[src/rtl/vga_scan_out.sv]
// VGA scan-out timing generator: pixel divider, h/v scan counters, one-pixel
// registered colour and sync outputs aligned to each other.
module vga_scan_out #(
    parameter int unsigned PIXLW    = 12,
    parameter int unsigned INTW     = 16,
    parameter int unsigned PIX_DIV  = 4,
    parameter int unsigned H_ACTIVE = 640,
    parameter int unsigned H_FP     = 16,
    parameter int unsigned H_SYNC   = 96,
    parameter int unsigned H_BP     = 48,
    parameter int unsigned V_ACTIVE = 480,
    parameter int unsigned V_FP     = 10,
    parameter int unsigned V_SYNC   = 2,
    parameter int unsigned V_BP     = 33
) (
    input  logic             clk,
    input  logic             rst_n,
    output logic [INTW-1:0]  x,
    output logic [INTW-1:0]  y,
    output logic             active,
    input  logic [PIXLW-1:0] render,
    output logic [3:0]       vga_r,
    output logic [3:0]       vga_g,
    output logic [3:0]       vga_b,
    output logic             vga_hs,
    output logic             vga_vs,
    output logic             pix_tick,
    output logic             frame_start
);

    localparam int unsigned H_TOTAL = H_ACTIVE + H_FP + H_SYNC + H_BP;
    localparam int unsigned V_TOTAL = V_ACTIVE + V_FP + V_SYNC + V_BP;
    localparam int unsigned HW      = (H_TOTAL > 1) ? $clog2(H_TOTAL) : 1;
    localparam int unsigned VW      = (V_TOTAL > 1) ? $clog2(V_TOTAL) : 1;
    localparam int unsigned DIVW    = (PIX_DIV > 1) ? $clog2(PIX_DIV) : 1;

    localparam logic [HW-1:0]   H_MAX   = HW'(H_TOTAL - 1);
    localparam logic [VW-1:0]   V_MAX   = VW'(V_TOTAL - 1);
    localparam logic [HW-1:0]   H_ACT   = HW'(H_ACTIVE);
    localparam logic [VW-1:0]   V_ACT   = VW'(V_ACTIVE);
    localparam logic [HW-1:0]   HS_LO   = HW'(H_ACTIVE + H_FP);
    localparam logic [HW-1:0]   HS_HI   = HW'(H_ACTIVE + H_FP + H_SYNC - 1);
    localparam logic [VW-1:0]   VS_LO   = VW'(V_ACTIVE + V_FP);
    localparam logic [VW-1:0]   VS_HI   = VW'(V_ACTIVE + V_FP + V_SYNC - 1);
    localparam logic [DIVW-1:0] DIV_MAX = DIVW'(PIX_DIV - 1);

    logic            r_run;
    logic [DIVW-1:0] r_div;
    logic            r_tick;
    logic            r_frame;
    logic [HW-1:0]   r_hcnt;
    logic [VW-1:0]   r_vcnt;
    logic [11:0]     r_rgb;
    logic            r_hs;
    logic            r_vs;

    logic [DIVW-1:0] w_div_nxt;
    logic            w_tick_nxt;
    logic [HW-1:0]   w_h_nxt;
    logic [VW-1:0]   w_v_nxt;
    logic            w_active;
    logic            w_in_hs;
    logic            w_in_vs;

    // Divider advance; it idles at 0 for the first clock after reset release
    // so the first tick lands PIX_DIV clocks after release.
    always_comb begin
        w_div_nxt = '0;
        if (r_run) begin
            w_div_nxt = (r_div == DIV_MAX) ? '0 : r_div + DIVW'(1);
        end
        w_tick_nxt = (w_div_nxt == DIV_MAX);
    end

    // Scan counter advance, applied only on tick clocks.
    always_comb begin
        w_h_nxt = r_hcnt;
        w_v_nxt = r_vcnt;
        if (r_tick) begin
            if (r_hcnt == H_MAX) begin
                w_h_nxt = '0;
                w_v_nxt = (r_vcnt == V_MAX) ? '0 : r_vcnt + VW'(1);
            end else begin
                w_h_nxt = r_hcnt + HW'(1);
            end
        end
    end

    // Visibility and sync windows of the current (pre-tick) counters.
    always_comb begin
        w_active = (r_hcnt < H_ACT) && (r_vcnt < V_ACT);
        w_in_hs  = (r_hcnt >= HS_LO) && (r_hcnt <= HS_HI);
        w_in_vs  = (r_vcnt >= VS_LO) && (r_vcnt <= VS_HI);
    end

    // Timing state and pixel-delayed output registers.
    always_ff @(posedge clk) begin
        if (!rst_n) begin
            r_run   <= 1'b0;
            r_div   <= '0;
            r_tick  <= 1'b0;
            r_frame <= 1'b0;
            r_hcnt  <= '0;
            r_vcnt  <= '0;
            r_rgb   <= '0;
            r_hs    <= 1'b1;
            r_vs    <= 1'b1;
        end else begin
            r_run   <= 1'b1;
            r_div   <= w_div_nxt;
            r_tick  <= w_tick_nxt;
            r_frame <= w_tick_nxt && (w_h_nxt == H_MAX) && (w_v_nxt == V_MAX);
            r_hcnt  <= w_h_nxt;
            r_vcnt  <= w_v_nxt;
            if (r_tick) begin
                r_rgb <= w_active ? render[11:0] : 12'h000;
                r_hs  <= !w_in_hs;
                r_vs  <= !w_in_vs;
            end
        end
    end

    assign x           = INTW'(r_hcnt);
    assign y           = INTW'(r_vcnt);
    assign active      = w_active;
    assign vga_r       = r_rgb[11:8];
    assign vga_g       = r_rgb[7:4];
    assign vga_b       = r_rgb[3:0];
    assign vga_hs      = r_hs;
    assign vga_vs      = r_vs;
    assign pix_tick    = r_tick;
    assign frame_start = r_frame;

endmodule

[config.mk]
export PLATFORM = ihp-sg13g2
export DESIGN_NAME = vga_scan_out
export DESIGN_NICKNAME = d
export VERILOG_FILES = /design/src/rtl/vga_scan_out.sv
export SDC_FILE = /design/constraint.sdc
export NUM_CORES = 1
export LEC_CHECK = 0
export BUFFER_PORTS_ARGS = -buffer_cell sg13g2_buf_1
export CAP_MARGIN = 20
export CORE_MARGIN = 17
export CORE_UTILIZATION = 35
export DETAILED_ROUTE_END_ITERATION = 10
export PLACE_DENSITY_LB_ADDON = 0.2
export SLEW_MARGIN = 20
export SYNTH_ARGS = -nofsm -noshare
export SYNTH_HDL_FRONTEND = slang
export SYNTH_SLANG_ARGS = --single-unit
[constraint.sdc]
create_clock -name clk -period 1.5 [get_ports clk]
set_input_delay 0.075 -clock clk [delete_from_list [all_inputs] [get_ports clk]]
set_output_delay 0.075 -clock clk [all_outputs]
set_load 0.01 [all_outputs]
After elaboration in Yosys (flattened, before gate mapping)
Cells that the tools add are included.

Word-level logic and storage cells: 40. Output and inout port bits: 49. Flip-flop bits (word level): 39. Bits of input ports: 14.

Order comparisons: 6. Add/subtract/negate cells: 3. Muxes and demuxes: 9. Reduce and logical (&&, ||, !) cells: 7. Equality and inequality tests: 6.

Operator list (number): 10-bit 2-to-1 mux (5); 10-bit equality test, second input constant (4); 10-bit by 1-bit adder with 10-bit output, second input constant (2); 12-bit 2-to-1 mux (1); 10-bit >= comparator, second input constant (1); 10-bit by 9-bit >= comparator with 1-bit output, second input constant (1); 10-bit <= comparator, second input constant (1); 10-bit by 9-bit <= comparator with 1-bit output, second input constant (1); 10-bit < comparator, second input constant (1); 10-bit by 9-bit < comparator with 1-bit output, second input constant (1); 1-bit logical AND (5); 2-bit equality test, second input constant (2); 2-bit 2-to-1 mux (2); 2-bit by 1-bit adder with 2-bit output, second input constant (1); 1-bit zero test (2); 1-bit 2-to-1 mux (1).

Logic depth before layout (Yosys ltp)
Gate-level depths: netlist (run 1).

Depth in word-level cells: 6. Gate-level depth with buffers: 6.

Worst setup path before layout (run 1)
OpenSTA, ideal clock, no wires.

Kind: reg-to-reg. Start point: register r_hcnt[0]. End point: register r_frame, in the netlist frame_start. Slack: 0.276 ns. Period minus slack after synthesis: 1.224 ns. Stages on the path, launching flop included: 6. Arrival time: 1.089 ns. Data required time: 1.365 ns. Setup time: 0.135 ns. Buffers on the path: 0. Cell sequence: dfrbpq_1 nand4_1 nor3_1 xnor2_1 or4_1 nor4_2.

Word-level cells in the longest chain between the ends: 6. Elaborated cells between the ends (all ways): 10.

RTL lines: from (decl) (line 51) `logic [HW-1:0] r_hcnt;`; from (signal assigned) (line 113) `r_hcnt <= w_h_nxt;`; 10-bit by 1-bit adder with 10-bit output / 10-bit equality test (equally long branches) (line 84, 80); 10-bit 2-to-1 mux (line 80) `if (r_hcnt == H_MAX) begin`; 10-bit 2-to-1 mux (line 79) `if (r_tick) begin`; 10-bit equality test (line 112) `r_frame <= w_tick_nxt && (w_h_nxt == H_MAX) && (w_v_nxt == V_MAX);`; 1-bit logical AND (line 112); 1-bit logical AND (*) (line 112); to (signal assigned) (line 112); to (decl) (line 50) `logic r_frame;`.

Every way passes the cells marked *; elsewhere a longest branch is shown, timed or not. A chain may end at the register's enable or synchronous reset.

Worst setup path in the final report (run 1)
Same ends and word-level chain as after synthesis.

==> impl_metrics.json, run 1 <==
{
  "outcome": "complete, no violations",
  "grt_antenna_before_repair": 0,
  "clkPwrFrac_pct": 23.9,
  "drive_gt1_share_pct": 4.35,
  "synth_cells": 214,
  "dp.cells": 312,
  "tritoncts": "done",
  "firstDrtPassIters": 4,
  "dp_slack_ns": 0.222,
  "cp_max_fo": 8,
  "r2r_cells": 5,
  "grt_usage_pct": 5.80,
  "whs_endpoint": "r_run",
  "portBuffers": 50,
  "final_cell_mix": "buf_1, nor2_1, dfrbpq_1, tiehi, a22oi_1",
  "p_per_area_mw_per_mm2": 434,
  "combinationalPowerShare_pct": 3.0,
  "r2r-start": "r_hcnt[0]",
  "gr-usage-metal3_pct": 9.06,
  "crit_chain": "nand4_1, nor3_1, xnor2_1, or4_1, nor4_2",
  "r2r-end": "frame_start",
  "hold_viol_final": 0,
  "core_mm2": 0.00991,
  "clockBufferDepth": 2,
  "cp.buffers_inverters": 0,
  "final_common_cell": "buf_1",
  "grt_busiest_layer": "Metal2",
  "drc_errors": 0,
  "rsz0062_at_grt": "no",
  "switching_share_pct": 14.8,
  "instances_no_fill": 322,
  "crit_arrival_ns": 1.38,
  "finalSetupTns_ns": 0,
  "postCtsResizedCells": 0,
  "syn_to_final_growth_pct": 23.5,
  "place_congestion": 0.480,
  "maxSlewViolCount": 0,
  "cp.required_ns": 1.60,
  "drtIter0Drc": 86,
  "critPathLaunchType": "register",
  "ys_seq_area_share_pct": 53.2,
  "pin_count": 63,
  "ant_nets": 0,
  "grt_use_metal2_pct": 14.8,
  "cp-end-kind": "register",
  "grt_pass1_wl_um": 11500,
  "grtUsagemetal4_pct": 0,
  "worst_slack_ns": 0.219,
  "ir_worst_vdd_uv": 2240,
  "fin_worst_skew_ns": 0.00844,
  "cts.sinks": 39,
  "initial_core_util_pct": 36.2,
  "netlist_area_mm2": 0.00359,
  "pwr-share-seq_pct": 73.1,
  "htree_levels": 3,
  "cpPeakStageDelay_ns": 0.28,
  "post_dp_cell_area_mm2": 0.00430,
  "fin_area_mm2": 0.00443,
  "hold_depth": 1,
  "p_int_w": 0.00164,
  "fin_crit_sh_pct": 85.4,
  "hold_buffers": 0,
  "leakagePower_nw": 349,
  "nets": 337,
  "yosysWarnings": 1,
  "grt.overflow.total": 0,
  "via_per_inst": 5.36,
  "setup_viol": 0,
  "maxSlewHeadroom_pct": 88.6,
  "diodes": 0,
  "drv_fanout": 0,
  "clk_pin_slew_worst_paths_ns": 0.04,
  "power_switching_w": 0.000284,
  "die_area_mm2": 0.0183,
  "post-cts-setup-buffer-count": 0,
  "ys_seq_elements": 39,
  "synth_ff_type": "dfrbpq_1",
  "syn_area_per_cell_um2": 16.8,
  "maxCapViolations": 0,
  "cpMaxStageDelayCell": "nand4_1",
  "cts_inserted_buffers": 9,
  "worstHoldStart": "rst_n",
  "post-dp-hpwl_um": 5860,
  "grt_max_degree": 9,
  "r2r_slack_ns": 0.22,
  "first_global_vias": 1835,
  "clockRootBuffer": "buf_4",
  "die_h_um": 135,
  "n_tap_cell": 0,
  "tightest_slew_ns": 0.287,
  "clk_latency_ns": 0.23,
  "critPathKind": "register to register",
  "vias": 1727,
  "synth.distinct_cells": 32,
  "max_freq_ghz": 0.781,
  "drt_wl_total_um": 7380,
  "crit_family": "simple AND/OR/NAND/NOR gates",
  "wl_per_cell_um": 22.9,
  "fp.dieW_um": 135,
  "hold_path_class": "primary input to register",
  "min_period_ns": 1.28,
  "row_count": 26
}
[power groups by stage]
stage          clock network [W]  registers, W  logic (W)
2_1_floorplan                  0       0.00143  0.0000377
3_3_place_gp                   0       0.00143  0.0000552
6_report                0.000460       0.00141  0.0000572
4_1_cts                 0.000482       0.00141  0.0000555
3_5_place_dp                   0       0.00143  0.0000550
5_1_grt                 0.000528       0.00141  0.0000666
[how the worst max path moves through the flow]
| stage | start | endpoint | cells past startpoint |
|---|---|---|---|
| final | r_hcnt[0] | frame_start | 5 |
| after global routing | r_hcnt[0] | frame_start | 5 |
| after CTS | r_hcnt[0] | frame_start | 5 |
| after detailed placement | r_hcnt[0] | frame_start | 5 |
| after global placement | r_hcnt[0] | frame_start | 5 |
| after floorplan | r_hcnt[0] | frame_start | 5 |
[per-layer routing]
layer | part of all wire, % | wire (µm)
Metal4 | 2.1 | 154
Metal5 | 0 | 0
Metal3 | 44 | 3250
Metal2 | 54 | 3970
[kinds of logic after synthesis]
group / synth area share [%]
multiplexers: 0.506
buffers and inverters: 4.90
XOR/XNOR: 7.28
flip-flops: 53.2
AND/OR/NAND/NOR: 26.3
AO/OA/AOI/OAI: 7.37
other: 0.405
[synthesized netlist by cell type (2+ instances only)]
| cell | count | area (µm²) |
|---|---|---|
| o21ai_1 | 7 | 63.5 |
| inv_1 | 9 | 49.0 |
| nand2b_1 | 2 | 18.1 |
| buf_1 | 15 | 109 |
| nand2_1 | 10 | 72.6 |
| nor3_1 | 7 | 63.5 |
| and3_1 | 3 | 38.1 |
| a22oi_1 | 13 | 141 |
| and2_1 | 4 | 36.3 |
| nand3_1 | 6 | 54.4 |
| dfrbpq_1 | 39 | 1910 |
| xnor2_1 | 12 | 174 |
| and4_1 | 3 | 43.5 |
| nor3_2 | 2 | 32.7 |
| nand4_1 | 8 | 87.1 |
| or3_1 | 2 | 25.4 |
| xor2_1 | 6 | 87.1 |
| a21oi_1 | 5 | 45.4 |
| or4_1 | 2 | 29.0 |
| or2_1 | 3 | 27.2 |
| nor4_1 | 6 | 65.3 |
| buf_2 | 2 | 18.1 |
| nor2_1 | 39 | 283 |
[through the flow]
step,total power (W),hold WS [ns],utilization (%)
after floorplan,0.00147,0.107,-
after global placement,0.00148,0.260,43.4
after detailed placement,0.00148,0.263,43.4
after CTS,0.00195,0.0203,44.7
after global routing,0.00200,0.00693,44.7
final,0.00193,0.0275,44.7
[sequential cells by signal (all words and copies together) (netlist names)]
signal	flops
r_rgb	12
vga_hs	1
r_hcnt	10
pix_tick	1
r_vcnt	10
vga_vs	1
r_div	2
r_run	1
frame_start	1
[area by class of cell]
cell class | instances | area [µm²]
fill | 635 | 5470
clock inverter | 1 | 5.44
tie | 51 | 370
multi-input combinational | 147 | 1490
clock buffer | 9 | 131
sequential | 39 | 1910
inverter | 9 | 49.0
timing repair buffer | 66 | 479
Note: power is estimated with default switching activity, not from simulation.
==> inputs of run 2 (changes only) <==
Settings changed: CELL_PAD_IN_SITES_DETAIL_PLACEMENT set to 1, CELL_PAD_IN_SITES_GLOBAL_PLACEMENT set to 1, CORE_MARGIN 17 to not set.
==> run 2 against run 1 <==
  * Register-to-register slack is essentially flat
  * First-iteration DRC count shrank 1.2%
  * Sequential share of layout area shrank 0.21 points
  * Combinational power grew 3%
  * Routed wire length grew 6.8%
  * Setup slack lost 0.0048 ns
  * Sequential power is essentially flat
  * Fmax shrank 0.37%
  * Final cell count grew 0.93%
  * Global-route usage grew 0.41 points
  * Via count shrank 0.52%
  * Clock skew shrank 0.0010 ns
  * Largest cell class unchanged
==> impl_metrics.json, run 2 (same netlist as run 1, synthesis figures left out) <==
{
  "drive_gt1_share_pct": 4.31,
  "critPathKind": "register to register",
  "drt_wl_total_um": 7880,
  "hold_viol_final": 0,
  "drc_errors": 0,
  "drtIter0Drc": 85,
  "wl_per_cell_um": 24.2,
  "hold_depth": 3,
  "whs_endpoint": "r_rgb[5]",
  "fp.dieW_um": 136,
  "regMostFlops": "r_rgb",
  "dp_slack_ns": 0.208,
  "grt.overflow.total": 0,
  "r2r_cells": 6,
  "r2r-end": "r_vcnt[4]",
  "fin_worst_skew_ns": 0.00744,
  "final_common_cell": "buf_1",
  "r2r-start": "r_hcnt[0]",
  "final_cell_mix": "buf_1, nor2_1, dfrbpq_1, tiehi, a22oi_1",
  "first_global_vias": 1864,
  "ir_worst_vdd_uv": 4280,
  "tritoncts": "done",
  "worstHoldStart": "render[5]",
  "outcome": "complete, no violations",
  "reg_top3": "r_rgb: 12 flops, r_hcnt: 10 flops, r_vcnt: 10 flops",
  "postCtsResizedCells": 0,
  "cts_inserted_buffers": 9,
  "grt_pass1_wl_um": 12400,
  "row_count": 26,
  "vias": 1718,
  "r2r_slack_ns": 0.21,
  "p_per_area_mw_per_mm2": 429,
  "cp_max_fo": 8,
  "clockBufferDepth": 2,
  "post-cts-setup-buffer-count": 0,
  "core_mm2": 0.00991,
  "hold_path_class": "primary input to register",
  "total_power_w": 0.00191,
  "fin_area_mm2": 0.00445,
  "maxSlewViolCount": 0,
  "post_dp_cell_area_mm2": 0.00432,
  "portBuffers": 50,
  "clk_latency_ns": 0.22,
  "maxSlewHeadroom_pct": 86.9,
  "maxCapViolations": 0,
  "htree_levels": 3,
  "hold_slack_ns": 0.0387,
  "ant_nets": 0,
  "largest_reg_flops": 12,
  "drv_fanout": 0,
  "diodes": 0,
  "post-dp-hpwl_um": 6650,
  "hold_buffers": 0,
  "die_h_um": 136,
  "setup_viol": 0,
  "leakagePower_nw": 324,
  "place_congestion": 0.488,
  "cts.sinks": 39,
  "firstDrtPassIters": 4,
  "pin_count": 63,
  "critPathLaunchType": "register",
  "n_tap_cell": 0,
  "tightest_slew_ns": 0.329,
  "worst_slack_ns": 0.214,
  "finalSetupTns_ns": 0,
  "nets": 340,
  "clk_pin_slew_worst_paths_ns": 0.04,
  "via_per_inst": 5.29,
  "max_freq_ghz": 0.778,
  "grt_max_degree": 9,
  "crit_arrival_ns": 1.38,
  "grt_antenna_before_repair": 0,
  "syn_to_final_growth_pct": 24.1,
  "cp.required_ns": 1.60,
  "initial_core_util_pct": 36.2,
  "rsz0062_at_grt": "no",
  "clockRootBuffer": "buf_4",
  "fin_crit_sh_pct": 85.7,
  "cp-end-kind": "register",
  "min_period_ns": 1.29,
  "grt_usage_pct": 6.21,
  "die_area_mm2": 0.0186
}
## run 2: changes by cell type in the layout (fill, tap and decap cells not counted)
cell,before,now
buf_1,66,69
## run 2: worst max path at each step
stage / start / endpoint / slack, ns / cells past startpoint
CTS: r_vcnt[6] / r_rgb[6] / 0.19 / 6
global route: r_vcnt[6] / r_rgb[2] / 0.07 / 6
finish: r_hcnt[0] / r_vcnt[4] / 0.21 / 6
detailed placement: r_vcnt[6] / r_rgb[6] / 0.21 / 6
global placement: r_vcnt[6] / r_rgb[7] / 0.19 / 6
floorplan: r_hcnt[0] / frame_start / 0.28 / 5
## run 2: stage by stage
stage,util (%),instances
floorplan,-,263
global placement,43.6,315
detailed placement,43.6,315
CTS,45.0,325
global route,45.0,325
finish,45.0,325
## run 2: final cells by class
cell class	instances	area, µm²
Inverter	9	49.0
Clock inverter	1	5.44
Multi-Input combinational cell	147	1490
Tie cell	51	370
Fill cell	713	5450
Timing Repair Buffer	69	501
Clock buffer	9	131
Sequential cell	39	1910
## run 2: critical path, cell delays in order (launching register included)
cell and delay (ns):
dfrbpq_1 0.26, nand4_1 0.22, buf_1 0.15, nor3_2 0.17, nand4_1 0.18, xor2_1 0.13, nor2_1 0.06
## run 2: where the power goes
part,total [W],internal [W],switching [W]
Sequential,0.00141,0.00141,0.00000318
Clock,0.000444,0.000222,0.000222
Combinational,0.0000589,0.0000146,0.0000442
## run 2: layer usage
layer | routed length [µm] | GRT usage [%]
Metal5 | 0 | 0
Metal4 | 149 | 0
Metal3 | 3220 | 8.89
Metal2 | 4510 | 16.9
==> inputs of run 3 (changes only) <==
Settings changed: CORE_ASPECT_RATIO set to 1.75, SETUP_SLACK_MARGIN set to 0.3.
==> run 3 against run 2 <==
  * Sequential share of layout area fell by 2.3 points
  * Clock skew fell by 0.0015 ns
  * Design area is 7.3% higher
  * Critical endpoint is now frame_start
  * Routed wire length is 15% higher
  * Global-route usage is 0.45 points higher
==> impl_metrics.json, run 3 (same netlist as run 1, synthesis figures left out) <==
{
  "outcome": "complete, no violations",
  "fillers": 730,
  "cp.required_ns": 1.60,
  "hold_buffers": 0,
  "post-dp-hpwl_um": 6970,
  "ant_nets": 0,
  "grt.overflow.total": 0,
  "place_congestion": 0.527,
  "rsz0062_at_grt": "yes",
  "final_cell_mix": "buf_1, tiehi, nor2_1",
  "multi_input_area_mm2": 0.00156,
  "pin_count": 63,
  "htree_levels": 3,
  "hold_slack_ns": 0.0236,
  "maxSlewHeadroom_pct": 89.9,
  "firstDrtPassIters": 5,
  "cp_max_fo": 6,
  "instances_no_fill": 352,
  "dp.cells": 312,
  "regMostFlops": "r_rgb",
  "wl_metal3_um": 3340,
  "clockRootBuffer": "buf_4",
  "grt_pass1_wl_um": 13300,
  "grt_busiest_layer": "Metal2",
  "clockBufferDepth": 2,
  "max_freq_ghz": 0.850,
  "core_mm2": 0.0100,
  "wl_per_cell_um": 25.7,
  "maxCapViolations": 0,
  "grt_max_degree": 9,
  "fin_worst_skew_ns": 0.00598,
  "setup_viol": 0,
  "n_tap_cell": 0,
  "grt_use_metal2_pct": 19.2,
  "nets": 367,
  "die_area_mm2": 0.0188,
  "row_count": 35,
  "drive_gt1_share_pct": 14.2,
  "gr-usage-metal3_pct": 8.63,
  "hold_viol_final": 0,
  "drtIter0Drc": 70,
  "clk_pin_slew_worst_paths_ns": 0.04,
  "die_h_um": 169,
  "cts.sinks": 39,
  "diodes": 0,
  "clk_latency_ns": 0.23,
  "reg_top3": "r_rgb: 12 flops, r_hcnt: 10 flops, r_vcnt: 10 flops",
  "drt_wl_total_um": 9050,
  "min_period_ns": 1.18,
  "drv_fanout": 0,
  "drc_errors": 0,
  "via_per_inst": 5.39,
  "p_int_w": 0.00165,
  "fp.dieW_um": 112,
  "first_global_vias": 1882,
  "worst_slack_ns": 0.323,
  "dp_slack_ns": 0.140,
  "cp-end-kind": "register",
  "ir_worst_vdd_uv": 5810,
  "critPathKind": "register to register",
  "power_switching_w": 0.000284,
  "tritoncts": "done",
  "p_per_area_mw_per_mm2": 404,
  "largest_reg_flops": 12,
  "register_area_mm2": 0.00194,
  "wl_metal2_um": 5410,
  "fin_crit_sh_pct": 78.4,
  "finalSetupTns_ns": 0,
  "initial_core_util_pct": 35.8,
  "crit_arrival_ns": 1.27,
  "pwr-share-seq_pct": 73.1,
  "vias": 1896,
  "grtUsagemetal4_pct": 0.151,
  "tightest_slew_ns": 0.253,
  "final_util_pct": 47.6,
  "syn_to_final_growth_pct": 33.2,
  "hold_path_class": "primary input to register",
  "leakagePower_nw": 311,
  "switching_share_pct": 14.7,
  "cts_inserted_buffers": 9,
  "maxSlewViolCount": 0,
  "portBuffers": 50,
  "wl_metal4_um": 290,
  "combinationalPowerShare_pct": 3.3,
  "critPathLaunchType": "register",
  "final_common_cell": "buf_1",
  "grt_antenna_before_repair": 0,
  "grt_usage_pct": 6.66,
  "clkPwrFrac_pct": 23.6
}
run 3: worst max-delay path: stages, from the launching register on:
cell and delay, ns:
dfrbpq_2 0.22, nand3_1 0.13, or2_2 0.19, nor3_2 0.14, mux2_1 0.22, nor4_2 0.14
run 3: metal layers:
layer	up-vias	part of all wire, %
Metal3	43	37
Metal4	0	3.2
Metal5	-	0
Metal2	866	60
Metal1	987	-
run 3: final timing paths:
check | start | end | slack [ns] | depth (start not counted)
setup / recovery | r_vcnt[3] | frame_start | 0.32 | 5
hold / removal | rst_n | r_div[1] | 0.02 | 3
setup reg to reg | r_vcnt[3] | frame_start | 0.32 | 5
hold reg to reg | r_run | r_div[1] | 0.28 | 2
run 3: metrics by stage:
stage | cell area [µm²] | total power, W
after floorplan | 3940 | 0.00147
after CTS | 4530 | 0.00194
final | 4780 | 0.00193
after global placement | 4300 | 0.00148
after global routing | 4780 | 0.00200
after detailed placement | 4300 | 0.00148
run 3: cell type report:
type                            instances  share of cell area (%)
Timing Repair Buffer                   96                    15.2
Sequential cell                        39                    40.6
Tie cell                               51                    7.74
Inverter                                9                    1.03
Clock buffer                            9                    2.73
Clock inverter                          1                   0.114
Multi-Input combinational cell        147                    32.6
run 3: power groups by stage:
stage | registers [W] | clock network (W) | logic (W)
after floorplan | 0.00143 | 0 | 0.0000377
after global placement | 0.00143 | 0 | 0.0000575
after detailed placement | 0.00143 | 0 | 0.0000582
after CTS | 0.00141 | 0.000472 | 0.0000587
after global routing | 0.00141 | 0.000517 | 0.0000735
final | 0.00141 | 0.000456 | 0.0000636
run 3: timing repair:
item | in CTS | in global routing
setup buffers | 7 | 23
pin swaps | 9 | 11
setup endpoints to repair | 14 | 22
hold endpoints to repair | 0 | 0
gates resized for setup | 6 | 25
